**config.mk**
```make
export PLATFORM = asap7
export DESIGN_NAME = ms5803_seq
export DESIGN_NICKNAME = d
export VERILOG_FILES = /design/src/rtl/ms5803_seq.sv
export SDC_FILE = /design/constraint.sdc
export NUM_CORES = 1
export LEC_CHECK = 0
export ABC_CLOCK_PERIOD_IN_PS = 430
export BUFFER_PORTS_ARGS = -buffer_cell BUFx2_ASAP7_75t_R
export CAP_MARGIN = 30
export CELL_PAD_IN_SITES_DETAIL_PLACEMENT = 0
export CELL_PAD_IN_SITES_GLOBAL_PLACEMENT = 1
export CORE_UTILIZATION = 40
export CORNER = TC
export DETAILED_ROUTE_END_ITERATION = 12
export PLACE_DENSITY_LB_ADDON = 0.1
export SLEW_MARGIN = 20
export SYNTH_ARGS = -nofsm -noshare
export SYNTH_HDL_FRONTEND = slang
export SYNTH_SLANG_ARGS = --single-unit
```
**constraint.sdc**
```tcl
# times in ps, capacitances in fF
create_clock -name i_clk -period 430 [get_ports i_clk]
set_input_delay 43 -clock i_clk [delete_from_list [all_inputs] [get_ports i_clk]]
set_output_delay 43 -clock i_clk [all_outputs]
set_load 0.5 [all_outputs]
```
**src/rtl/ms5803_seq.sv**
```systemverilog
// MS5803 pressure-sensor sequencer: reset + PROM calibration readout, then D1/D2
// conversion cycles through a byte-command I2C controller (addr/wr_en/rd_en/rdata/rdy).
module ms5803_seq #(
    parameter logic [2:0] OSR_CODE  = 3'd4,
    parameter int         RST_WAIT  = 300000,
    parameter int         CONV_WAIT = 1000000,
    parameter int         TIMEOUT   = 200000
) (
    input  logic        i_clk,
    input  logic        i_rst,
    input  logic        i_start,
    input  logic        i_auto_en,
    output logic [7:0]  o_i2c_addr,
    output logic        o_i2c_wr_en,
    output logic        o_i2c_rd_en,
    input  logic [23:0] i_i2c_rdata,
    input  logic        i_i2c_rdata_vld,
    input  logic        i_i2c_rdy,
    output logic [15:0] o_c1,
    output logic [15:0] o_c2,
    output logic [15:0] o_c3,
    output logic [15:0] o_c4,
    output logic [15:0] o_c5,
    output logic [15:0] o_c6,
    output logic        o_cal_vld,
    output logic [23:0] o_d1,
    output logic [23:0] o_d2,
    output logic        o_sample_vld,
    output logic        o_busy,
    output logic        o_err
);
    localparam logic [7:0]  L_CMD_RST  = 8'h1E;
    localparam logic [7:0]  L_CMD_D1   = 8'h40 + {4'd0, OSR_CODE, 1'b0};
    localparam logic [7:0]  L_CMD_D2   = 8'h50 + {4'd0, OSR_CODE, 1'b0};
    localparam logic [7:0]  L_CMD_ADC  = 8'h00;
    localparam logic [31:0] L_RST_WAIT = 32'(RST_WAIT);
    localparam logic [31:0] L_CNV_WAIT = 32'(CONV_WAIT);
    localparam logic [31:0] L_TO_LAST  = 32'(TIMEOUT - 1);

    typedef enum logic [4:0] {
        S_RST_CMD, S_RST_WAIT, S_RST_DLY, S_PROM_CMD, S_PROM_WAIT, S_IDLE,
        S_D1_CMD, S_D1_WAIT, S_D1_CONV, S_D1_RD, S_D1_RDW,
        S_D2_CMD, S_D2_WAIT, S_D2_CONV, S_D2_RD, S_D2_RDW, S_DONE, S_ERR
    } state_t;

    state_t      r_state, w_state_nxt;
    logic [7:0]  r_addr, w_addr_nxt;
    logic        r_wr_en, r_rd_en, w_wr_nxt, w_rd_nxt;
    logic [2:0]  r_idx;
    logic [31:0] r_dly, r_to_cnt, w_dly_val;
    logic        r_seen_lo;
    logic [15:0] r_c [1:6];
    logic [23:0] r_d1, r_d2;
    logic        r_cal_vld, r_sample_vld, r_busy, r_err;
    logic        w_wr_wait, w_rd_wait, w_done, w_dly_ld, w_cal_ld, w_d1_ld, w_d2_ld;

    // The controller may still show rdy for a few cycles after our pulse, so a
    // write only completes once rdy has been seen low and then high again.
    always_comb begin
        w_wr_wait = (r_state == S_RST_WAIT) || (r_state == S_D1_WAIT) || (r_state == S_D2_WAIT);
        w_rd_wait = (r_state == S_PROM_WAIT) || (r_state == S_D1_RDW) || (r_state == S_D2_RDW);
        w_done    = (w_wr_wait && i_i2c_rdy && r_seen_lo) || (w_rd_wait && i_i2c_rdata_vld);
    end

    always_comb begin
        w_state_nxt = r_state;
        w_addr_nxt  = r_addr;
        w_wr_nxt    = 1'b0;
        w_rd_nxt    = 1'b0;
        w_dly_ld    = 1'b0;
        w_dly_val   = L_RST_WAIT;
        w_cal_ld    = 1'b0;
        w_d1_ld     = 1'b0;
        w_d2_ld     = 1'b0;
        case (r_state)
            S_RST_CMD: if (i_i2c_rdy) begin
                w_wr_nxt = 1'b1; w_addr_nxt = L_CMD_RST; w_state_nxt = S_RST_WAIT;
            end
            S_RST_WAIT: if (w_done) begin
                w_dly_ld = 1'b1; w_dly_val = L_RST_WAIT; w_state_nxt = S_RST_DLY;
            end
            S_RST_DLY: if (r_dly == 32'd0) w_state_nxt = S_PROM_CMD;
            S_PROM_CMD: if (i_i2c_rdy) begin
                w_rd_nxt = 1'b1; w_addr_nxt = 8'hA0 + {4'd0, r_idx, 1'b0}; w_state_nxt = S_PROM_WAIT;
            end
            S_PROM_WAIT: if (w_done) begin
                w_cal_ld    = 1'b1;
                w_state_nxt = (r_idx == 3'd6) ? S_IDLE : S_PROM_CMD;
            end
            // Issuing straight from IDLE gives the one-cycle start-to-pulse latency.
            S_IDLE: if (i_start || i_auto_en) begin
                if (i_i2c_rdy) begin
                    w_wr_nxt = 1'b1; w_addr_nxt = L_CMD_D1; w_state_nxt = S_D1_WAIT;
                end else begin
                    w_state_nxt = S_D1_CMD;
                end
            end
            S_D1_CMD: if (i_i2c_rdy) begin
                w_wr_nxt = 1'b1; w_addr_nxt = L_CMD_D1; w_state_nxt = S_D1_WAIT;
            end
            S_D1_WAIT: if (w_done) begin
                w_dly_ld = 1'b1; w_dly_val = L_CNV_WAIT; w_state_nxt = S_D1_CONV;
            end
            S_D1_CONV: if (r_dly == 32'd0) w_state_nxt = S_D1_RD;
            S_D1_RD: if (i_i2c_rdy) begin
                w_rd_nxt = 1'b1; w_addr_nxt = L_CMD_ADC; w_state_nxt = S_D1_RDW;
            end
            S_D1_RDW: if (w_done) begin
                w_d1_ld = 1'b1; w_state_nxt = S_D2_CMD;
            end
            S_D2_CMD: if (i_i2c_rdy) begin
                w_wr_nxt = 1'b1; w_addr_nxt = L_CMD_D2; w_state_nxt = S_D2_WAIT;
            end
            S_D2_WAIT: if (w_done) begin
                w_dly_ld = 1'b1; w_dly_val = L_CNV_WAIT; w_state_nxt = S_D2_CONV;
            end
            S_D2_CONV: if (r_dly == 32'd0) w_state_nxt = S_D2_RD;
            S_D2_RD: if (i_i2c_rdy) begin
                w_rd_nxt = 1'b1; w_addr_nxt = L_CMD_ADC; w_state_nxt = S_D2_RDW;
            end
            S_D2_RDW: if (w_done) begin
                w_d2_ld = 1'b1; w_state_nxt = S_DONE;
            end
            S_DONE:  w_state_nxt = S_IDLE;
            S_ERR:   w_state_nxt = S_ERR;
            default: w_state_nxt = S_RST_CMD;
        endcase
        if ((w_wr_wait || w_rd_wait) && !w_done && (r_to_cnt >= L_TO_LAST))
            w_state_nxt = S_ERR;
    end

    always_ff @(posedge i_clk) begin
        if (i_rst) r_state <= S_RST_CMD;
        else       r_state <= w_state_nxt;
    end

    always_ff @(posedge i_clk) begin
        if (i_rst) begin
            r_addr <= 8'd0; r_wr_en <= 1'b0; r_rd_en <= 1'b0;
            r_idx <= 3'd1; r_dly <= 32'd0; r_to_cnt <= 32'd0; r_seen_lo <= 1'b0;
            for (int i = 1; i <= 6; i++) r_c[i] <= 16'd0;
            r_d1 <= 24'd0; r_d2 <= 24'd0;
            r_cal_vld <= 1'b0; r_sample_vld <= 1'b0; r_busy <= 1'b1; r_err <= 1'b0;
        end else begin
            r_addr  <= w_addr_nxt;
            r_wr_en <= w_wr_nxt;
            r_rd_en <= w_rd_nxt;
            if (w_wr_nxt || w_rd_nxt) begin
                r_to_cnt  <= 32'd0;
                r_seen_lo <= 1'b0;
            end else if (w_wr_wait || w_rd_wait) begin
                r_to_cnt <= r_to_cnt + 32'd1;
                if (!i_i2c_rdy) r_seen_lo <= 1'b1;
            end
            if (w_dly_ld)             r_dly <= w_dly_val;
            else if (r_dly != 32'd0)  r_dly <= r_dly - 32'd1;
            if (w_cal_ld) begin
                case (r_idx)
                    3'd1:    r_c[1] <= i_i2c_rdata[23:8];
                    3'd2:    r_c[2] <= i_i2c_rdata[23:8];
                    3'd3:    r_c[3] <= i_i2c_rdata[23:8];
                    3'd4:    r_c[4] <= i_i2c_rdata[23:8];
                    3'd5:    r_c[5] <= i_i2c_rdata[23:8];
                    default: r_c[6] <= i_i2c_rdata[23:8];
                endcase
                r_idx <= r_idx + 3'd1;
                if (r_idx == 3'd6) r_cal_vld <= 1'b1;
            end
            if (w_d1_ld) r_d1 <= i_i2c_rdata;
            if (w_d2_ld) r_d2 <= i_i2c_rdata;
            r_sample_vld <= (w_state_nxt == S_DONE);
            r_busy       <= !((w_state_nxt == S_IDLE) || (w_state_nxt == S_ERR));
            if (w_state_nxt == S_ERR) r_err <= 1'b1;
        end
    end

    assign o_i2c_addr   = r_addr;
    assign o_i2c_wr_en  = r_wr_en;
    assign o_i2c_rd_en  = r_rd_en;
    assign o_c1         = r_c[1];
    assign o_c2         = r_c[2];
    assign o_c3         = r_c[3];
    assign o_c4         = r_c[4];
    assign o_c5         = r_c[5];
    assign o_c6         = r_c[6];
    assign o_cal_vld    = r_cal_vld;
    assign o_d1         = r_d1;
    assign o_d2         = r_d2;
    assign o_sample_vld = r_sample_vld;
    assign o_busy       = r_busy;
    assign o_err        = r_err;
endmodule
```
Word level (Yosys, flattened, before mapping)
Memory sizes are Yosys's and may differ from the RTL's.
Index checks and enable logic that the tools add are counted.

word-level totals
  register bits = 135
  latch bits = 0
  memory bits (writable) = 96
  bits in read-only memories = 0
  input bits = 30
  output and inout bits = 158
  logic and storage cells = 161
  memories = 1

operators by class
  $add $sub $neg = 4
  multipliers = 0
  div/mod/pow operators = 0
  order comparisons = 1
  equality and inequality tests = 31
  shift operators = 0
  muxes and demuxes = 72
  bitwise gates (word level) = 7
  reduce and logical (&&, ||, !) cells = 31

memories
  memory  depth  bits a word  rd ports  clocked after Yosys merged registers in  wr ports  line  text
  r_c     6      16           6         0                                        6         52    logic [15:0] r_c [1:6];

operator list
  operator                                                                  count
  16-bit 2-to-1 mux                                                         6
  5-bit one-hot mux with 18 select lines                                    1
  5-bit 2-to-1 mux                                                          17
  32-bit 2-to-1 mux                                                         2
  8-bit 2-to-1 mux                                                          6
  8-bit one-hot mux with 6 select lines                                     1
  5-bit by 4-bit == test with 1-bit output (second input constant)          8
  20-bit 2-to-1 mux                                                         2
  1-bit 2-to-1 mux                                                          35
  32-bit by 1-bit adder with 32-bit output (second input constant)          1
  32-bit by 18-bit >= comparator with 1-bit output (second input constant)  1
  32-bit zero test                                                          1
  32-bit nonzero test                                                       1
  32-bit by 1-bit subtractor with 32-bit output (second input constant)     1
  5-bit by 3-bit == test with 1-bit output (second input constant)          5
  5-bit == test (second input constant)                                     4
  5-bit by 2-bit == test with 1-bit output (second input constant)          2
  3-bit == test (second input constant)                                     3
  1-bit logical OR                                                          9
  3-bit OR reduction                                                        3
  8-bit by 4-bit adder with 8-bit output (first input constant)             1
  2-bit inequality test (second input constant)                             4
  3-bit by 2-bit == test with 1-bit output (second input constant)          2
  1-bit bitwise OR                                                          6
  16 further kinds                                                          24

Longest topological paths before layout
Gate-level depths: netlist of run 1.

  word-level depth = 13
  depth in mapped cells = 11
  gate-level depth less buffers = 8

Least setup slack after synthesis of run 1
OpenSTA, ideal clock, no wires.

  path type = register to register
  start point = register r_state[0]
  end point = register r_to_cnt[23]
  library setup time = 17.2 ps
  data arrival time = 398.2 ps
  data required time = 412.8 ps
  path slack = 14.7 ps
  stages on the path, launching flop included = 12
  path buffers = 3
  period minus slack after synthesis = 415.3 ps
  cell sequence = DFFHQNx1 > BUFx6f > INVx2 > OR3x1 > AO31x2 > OR5x1 > OR5x1 > BUFx3 > OR5x1 > BUFx3 > XOR2x2 > AND2x2

between the ends
  cells in the longest elaborated chain, start to end = 5
  elaborated cells between the ends (all ways) = 24
  classes of those cells = eq/ne (12); mux (2); reduce/logical (10)

ends and longest elaborated chain
  element                                                                           line  text
  from (decl)                                                                       46    state_t r_state, w_state_nxt;
  from (signal assigned)                                                            134   else r_state <= w_state_nxt;
  5-bit by 4-bit == test with 1-bit output, or another cell as far along            75    case (r_state)
  3-bit OR reduction (no source line)                                               --
  1-bit one-hot mux with 2 select lines / 1-bit 2-to-1 mux (equally long branches)  --
  1-bit logical OR                                                                  148   if (w_wr_nxt || w_rd_nxt) begin
  2-bit OR reduction (no source line)                                               --
  to (signal assigned)                                                              152   r_to_cnt <= r_to_cnt + 32'd1;
  to (decl)                                                                         50    logic [31:0] r_dly, r_to_cnt, w_dly_val;

Parallel ways exist; a longest one is shown, timed or not.
A chain may end at the register's enable or synchronous reset.

Final worst setup path of run 1
  start point = register r_state[3]
  end point = register r_d2[1] (netlist: o_d2[1])

between the ends
  cells in the longest elaborated chain, start to end = 8
  elaborated cells between the ends (all ways) = 16
  classes of those cells = eq/ne (6); mux (2); reduce/logical (8)

ends and longest elaborated chain
  element                                                                                                      line  text
  5-bit by 1-bit == test with 1-bit output / 5-bit by 3-bit == test with 1-bit output (equally long branches)  60    w_wr_wait = (r_state == S_RST_WAIT) || (r_state == S_D1_WAIT) || (r_state == S_D2_WAIT);
  1-bit logical OR (2 in a row)                                                                                60
  1-bit logical AND (2 in a row)                                                                               62    w_done = (w_wr_wait && i_i2c_rdy && r_seen_lo) || (w_rd_wait && i_i2c_rdata_vld);
  1-bit logical OR                                                                                             62
  1-bit 2-to-1 mux                                                                                             121   S_D2_RDW: if (w_done) begin
  1-bit 2-to-1 mux *                                                                                           75
  to (signal assigned)                                                                                         170   if (w_d2_ld) r_d2 <= i_i2c_rdata;
  to (decl)                                                                                                    53    logic [23:0] r_d1, r_d2;

Every way passes the cells marked *; elsewhere a longest branch is shown, timed or not.

==> results of run 1 <==
worst min-delay path: stages:
cell    delay [ps]
BUFx2           15
BUFx2           18
BUFx2           23
OA21x2          25
power by group:
part / internal (W) / switching [W]
clock network: 0.000257 / 0.000217
registers: 0.000695 / 0.0000335
logic: 0.000213 / 0.000150
synthesized netlist by cell type (all sizes together), types with 2 or more instances:
cell / count
OR5: 8
INV: 238
DFFHQN: 229
AOI21: 6
AO22: 16
OA211: 57
OAI21: 38
AO31: 2
AOI211: 6
AO21: 85
AND4: 19
NAND2: 68
BUF: 71
AND5: 11
OR3: 98
OR2: 14
NOR2: 17
XNOR2: 29
OR4: 15
AND2: 63
NAND3: 4
XOR2: 14
AND3: 52
OA21: 32
flip-flops by register name, summed over array words and instances (netlist names), 3 cells and up:
| register | cells |
|---|---|
| o_d1 | 24 |
| o_d2 | 24 |
| o_i2c_addr | 6 |
| r_c | 96 |
| r_dly | 32 |
| r_idx | 3 |
| r_state | 5 |
| r_to_cnt | 32 |
cell type report:
class / count / area [um^2]
tie cells: 1 / 0.0437
fillers: 2009 / 194
multi-input cells: 659 / 67.4
well taps: 142 / 4.14
inverters: 238 / 10.5
repair buffers: 279 / 21.4
clock buffers: 43 / 6.05
clock inverters: 1 / 0.0729
flip-flops and latches: 229 / 66.8
final timing paths:
| check | startpoint | to |
|---|---|---|
| setup reg to reg | r_state[3]$_SDFF_PP0_ | o_d2[1]$_SDFFE_PP0P_ |
| hold / removal | i_i2c_rdata[18] | r_c[0][106]$_SDFFCE_PN0P_ |
| setup / recovery | r_state[3]$_SDFF_PP0_ | o_d2[1]$_SDFFE_PP0P_ |
| hold reg to reg | o_err$_SDFFE_PP0P_ | o_err$_SDFFE_PP0P_ |
layer usage:
| layer | wire [um] | vias to the layer above |
|---|---|---|
| M7 | 0 | - |
| M6 | 0 | 0 |
| M5 | 125 | 0 |
| M4 | 225 | 141 |
| M3 | 1630 | 494 |
| M2 | 1420 | 5681 |
| M1 | - | 4385 |
cells by family after synthesis:
family / count (synthesis) / synth area share, %
flip-flops: 229 / 44.5
other: 1 / 0.0291
AO/OA/AOI/OAI: 246 / 17.8
AND/OR/NAND/NOR: 370 / 22.5
XOR/XNOR: 43 / 4.60
buffers and inverters: 309 / 10.5
through the flow:
stage               power, W  cells  util, %
floorplan            0.00106   1198        -
global placement     0.00110   1479     44.5
detailed placement   0.00110   1481     44.6
CTS                  0.00158   1592     47.6
global route         0.00161   1592     47.6
finish               0.00157   1592     47.6
==> qor.txt, run 1 <==
WHS Path Cells -> 4
Synth Cell Area -> 150 um^2
Setup WS post-layout -> 22.3 ps
Ys flop type -> DFFHQNx1
CP max FO -> 49
WL final -> 3.40 mm
R2r worst-path depth -> 9
Largest cells by area after synthesis -> DFFHQNx1 (45%), INVx1 (6.8%), OR3x1 (5.7%), AO21x1 (5.0%), OA211x2 (4.4%)
Die area -> 457 um^2
Most frequent cells in the layout -> BUFx2 (264), INVx1 (234), DFFHQNx1 (229)
Vias in the first global route -> 9,803
Hold slack -> 11.3 ps
Setup_tns -> 0 ps
Cell family with most CP delay -> simple AND/OR/NAND/NOR gates
Peak supply drop -> 3210 uV
First-pass GRT wire length -> 5.17 mm
Ys Warns -> 3
Final instance area -> 176 um^2
Synth unique cells -> 34
P_leak -> 181 nW
CTS sink cnt -> 229
Slowest stage delay, CP -> 59 ps
M3 GRT Util -> 17.3%
Setup crit start kind -> flop
Crit share post-route -> 94.8%
Chip width -> 21.4 um
DRT Pass-1 Iters -> 4
Post-synth top area share -> 44.5%
Crit. path cell count -> 9
Sequential area share after synthesis -> 44.5%
Syn avg cell area -> 0.125 um^2
Critical path arrival -> 490 ps
Vias post-DR -> 10,700
Grt M2 use -> 21.2%
Buffers plus inverters on the worst setup path -> 2
HPWL Detailed -> 2.31 mm
CTS tree -> built
CTS Buffer Depth -> 3
Slowest cell on crit path -> DFFHQNx1
Layout cell share with drive strength beyond 1 -> 37.4%
Crit path kind -> flop to flop
Ys async rst share -> 0%
Setup violations, final -> 0
IO buf count -> 186
M4 usage -> 1.80%
Wirelength per Cell -> 2.14 um
Gate Count Post-Synth -> 1,198
RSZ-0062 raised after global routing -> false
CORE AREA -> 371 um^2
Post-Syn Nets -> 1,228
DR vias/cell -> 6.72
CTS resizes -> 0
Reg clk slew, reported paths -> 16 ps
DRC -> 0
CTS Buf Count -> 28
Area grow syn2layout -> 17.6%
CTS root buffer -> BUFx4
Cell taking the most area after synthesis -> DFFHQNx1
Antenna-violating nets left -> 0
I/O pin cnt -> 188
Post-place instance area -> 165 um^2
Pre-CTS setup slack -> 24.2 ps
Worst hold path type -> input port to flop
Pin count of the biggest net entering global routing -> 50
Max_cap viols -> 0
Hold-fix buffers, CTS -> 67
Outcome -> complete, no violations
Clock Latency Late Sink -> 100 ps
Final hold viol count -> 0
Most common cell after layout, fill and taps aside -> BUFx2
Slew headroom -> 68.8%
Gpl congestion -> 0.550
Minimum clock period after layout -> 408 ps
Clock skew -> 8.60 ps
Postcts setup bufs -> 0
Worst path cell trace -> BUFx3 -> NAND2x1 -> OR3x1 -> AO31x2 -> AND2x2 -> OR3x1 -> BUFx6f -> NAND2x1 -> OA211x2
Initial Util -> 40.5%
Pins Over Slew Limit -> 0
Worst Path Required -> 512 ps
Max frequency -> 2.45 GHz
Grt ovf -> 0
Power density cells -> 8880 nW/um^2
Starting DRT DRC Count -> 237
Crit end category -> flop
Slack of the worst reg-to-reg path -> 22 ps
GRT busiest layer -> M2
Max H-tree Level -> 1
GRT Resource Usage Total -> 8.73%
FF+latch count, synth -> 229
Die H -> 21.4 um
Inserted Diodes -> 0
Site Rows -> 71
Final net count -> 1,466
Worst-margin pin slew -> 99.8 ps
Note: power is estimated with default switching activity, not from simulation.
==> run 2, diff against run 1 <==
- CORE_ASPECT_RATIO: not set -> 1.1
- SLEW_MARGIN: 20 -> 15
==> run 2 against run 1 <==
Effect of this change:
- via count increased by 0.50%
- highest routed layer unchanged
- global-route usage increased by 0.23 points
- clock power increased by 2%
- clock-buffer cell count unchanged
- hold slack got worse by 1.8 ps
- setup slack got worse by 10 ps
- fmax decreased by 2.5%
==> qor.txt, run 2 (synthesis results as in run 1) <==
Final net count -> 1,475
Slowest cell on crit path -> DFFHQNx1
Critical path arrival -> 502 ps
Vias in the first global route -> 9,887
Cell family with most CP delay -> simple AND/OR/NAND/NOR gates
DR vias/cell -> 6.70
Wirelength per Cell -> 2.17 um
Outcome -> complete, no violations
WL final -> 3.48 mm
Reg clk slew, reported paths -> 16 ps
Layout cell share with drive strength beyond 1 -> 37.8%
Hold wc startpoint -> i_i2c_rdata[6]
Final hold viol count -> 0
Minimum clock period after layout -> 418 ps
P_int -> 0.00117 W
R2r worst-path depth -> 9
Setup violations, final -> 0
Slack of the worst reg-to-reg path -> 12 ps
Setup crit start kind -> flop
Gpl congestion -> 0.556
Postcts setup bufs -> 0
IO buf count -> 186
CTS resizes -> 0
Pin count of the biggest net entering global routing -> 52
Max_cap viols -> 0
Worst setup endpoint -> o_d2[3]$_SDFFE_PP0P_
Clock Latency Late Sink -> 101 ps
Die area -> 457 um^2
Pins Over Slew Limit -> 0
CTS root buffer -> BUFx4
Worst path cell trace -> BUFx3 -> OR3x1 -> AO21x1 -> AO21x1 -> AND2x2 -> OR3x1 -> BUFx6f -> NAND2x1 -> OA211x2
Crit path kind -> flop to flop
Peak supply drop -> 2660 uV
CTS sink cnt -> 229
CORE AREA -> 368 um^2
Most common cell after layout, fill and taps aside -> BUFx2
Worst Setup SP -> r_state[0]$_SDFF_PP0_
Setup_tns -> 0 ps
Site Rows -> 74
CP max FO -> 49
Max reg flops -> 96
Clock skew -> 7.23 ps
DRC -> 0
R2r startpoint -> r_state[0]$_SDFF_PP0_
HPWL Detailed -> 2.36 mm
Combinational group share of total power -> 23.2%
Hold slack -> 9.50 ps
Max frequency -> 2.39 GHz
Worst hold path type -> input port to flop
Slew headroom -> 61.0%
GRT Resource Usage Total -> 8.96%
Top Registers -> r_c: 96 flops, r_dly: 32 flops, r_to_cnt: 32 flops
Inserted Diodes -> 0
Worst Path Required -> 514 ps
P_leak -> 183 nW
CTS Buffer Depth -> 3
Starting DRT DRC Count -> 197
CTS Buf Count -> 28
Top reg by flops -> r_c
Crit share post-route -> 97.2%
Antenna-violating nets left -> 0
Area grow syn2layout -> 18.3%
Die H -> 22.3 um
Fill cells -> 1,963
Chip width -> 20.5 um
Initial Util -> 40.8%
Switching part of the total power -> 25.6%
Crit end category -> flop
Crit. path cell count -> 9
First-pass GRT wire length -> 5.28 mm
Clk pwr share -> 30.6%
Vias post-DR -> 10,800
Grt ovf -> 0
Hold-fix buffers, CTS -> 70
RSZ-0062 raised after global routing -> false
Area occupied by multi-input gates -> 67.4 um^2
Worst-margin pin slew -> 125 ps
Max H-tree Level -> 1
I/O pin cnt -> 188
DRT Pass-1 Iters -> 4
Power density cells -> 8880 nW/um^2
Slowest stage delay, CP -> 65 ps
P_sw -> 0.000403 W
CTS tree -> built
Register Area -> 66.8 um^2
Most frequent cells in the layout -> BUFx2 (263), INVx1 (234), DFFHQNx1 (229)
Flop pwr share -> 46.2%
Worst r2r dst -> o_d2[3]$_SDFFE_PP0P_
Buffers plus inverters on the worst setup path -> 2
[run 2: changes by cell type in the layout (fill, tap and decap cells not counted)]
cell | before | now
BUFx2 | 264 | 263
BUFx3 | 21 | 26
BUFx10 | 1 | 2
BUFx4f | 1 | 5
INVx3 | 1 | 0
[run 2: power by group through the flow]
stage / registers, W / logic, W / clock network, W
6_report: 0.000729 / 0.000366 / 0.000482
2_1_floorplan: 0.000745 / 0.000317 / 0
3_5_place_dp: 0.000749 / 0.000354 / 0
3_3_place_gp: 0.000750 / 0.000351 / 0
4_1_cts: 0.000729 / 0.000368 / 0.000491
5_1_grt: 0.000730 / 0.000386 / 0.000514
[run 2: worst min-delay path by stage]
stage	to	slack, ps	depth (start not counted)
2_1_floorplan	r_c[0][48]$_SDFFCE_PN0P_	50	1
3_3_place_gp	o_err$_SDFFE_PP0P_	53	1
3_5_place_dp	o_err$_SDFFE_PP0P_	53	1
4_1_cts	o_d1[4]$_SDFFE_PP0P_	5	4
5_1_grt	o_d2[2]$_SDFFE_PP0P_	0.9	4
6_report	o_d1[6]$_SDFFE_PP0P_	10	4
[run 2: metal layers]
metal,wire (um),track usage (%)
M4,273,2.37
M7,0,0
M5,117,2.34
M6,0,0
M3,1700,18.2
M2,1390,20.7
[run 2: stage by stage]
step	instance area (um^2)	total power (W)	setup slack [ps]	utilization, %	instances
2_1_floorplan	150	0.00106	14.7	-	1198
3_3_place_gp	166	0.00110	27.1	45.0	1491
3_5_place_dp	166	0.00110	22.8	45.2	1493
4_1_cts	178	0.00159	22.9	48.3	1606
5_1_grt	178	0.00163	10.9	48.3	1606
6_report	178	0.00158	11.9	48.3	1606
[run 2: worst min-delay path: cells and delay by family]
kind	cells	cell delay [ps]
buf+inv	3	50
compound gates	1	30
[run 2: final cells by class]
type                            instances  share of cell area, %
Inverter                              238                   5.90
Multi-Input combinational cell        659                   38.0
Tap cell                              148                   2.43
Tie cell                                1                 0.0246
Timing Repair Buffer                  288                   12.6
Clock buffer                           43                   3.51
Sequential cell                       229                   37.6
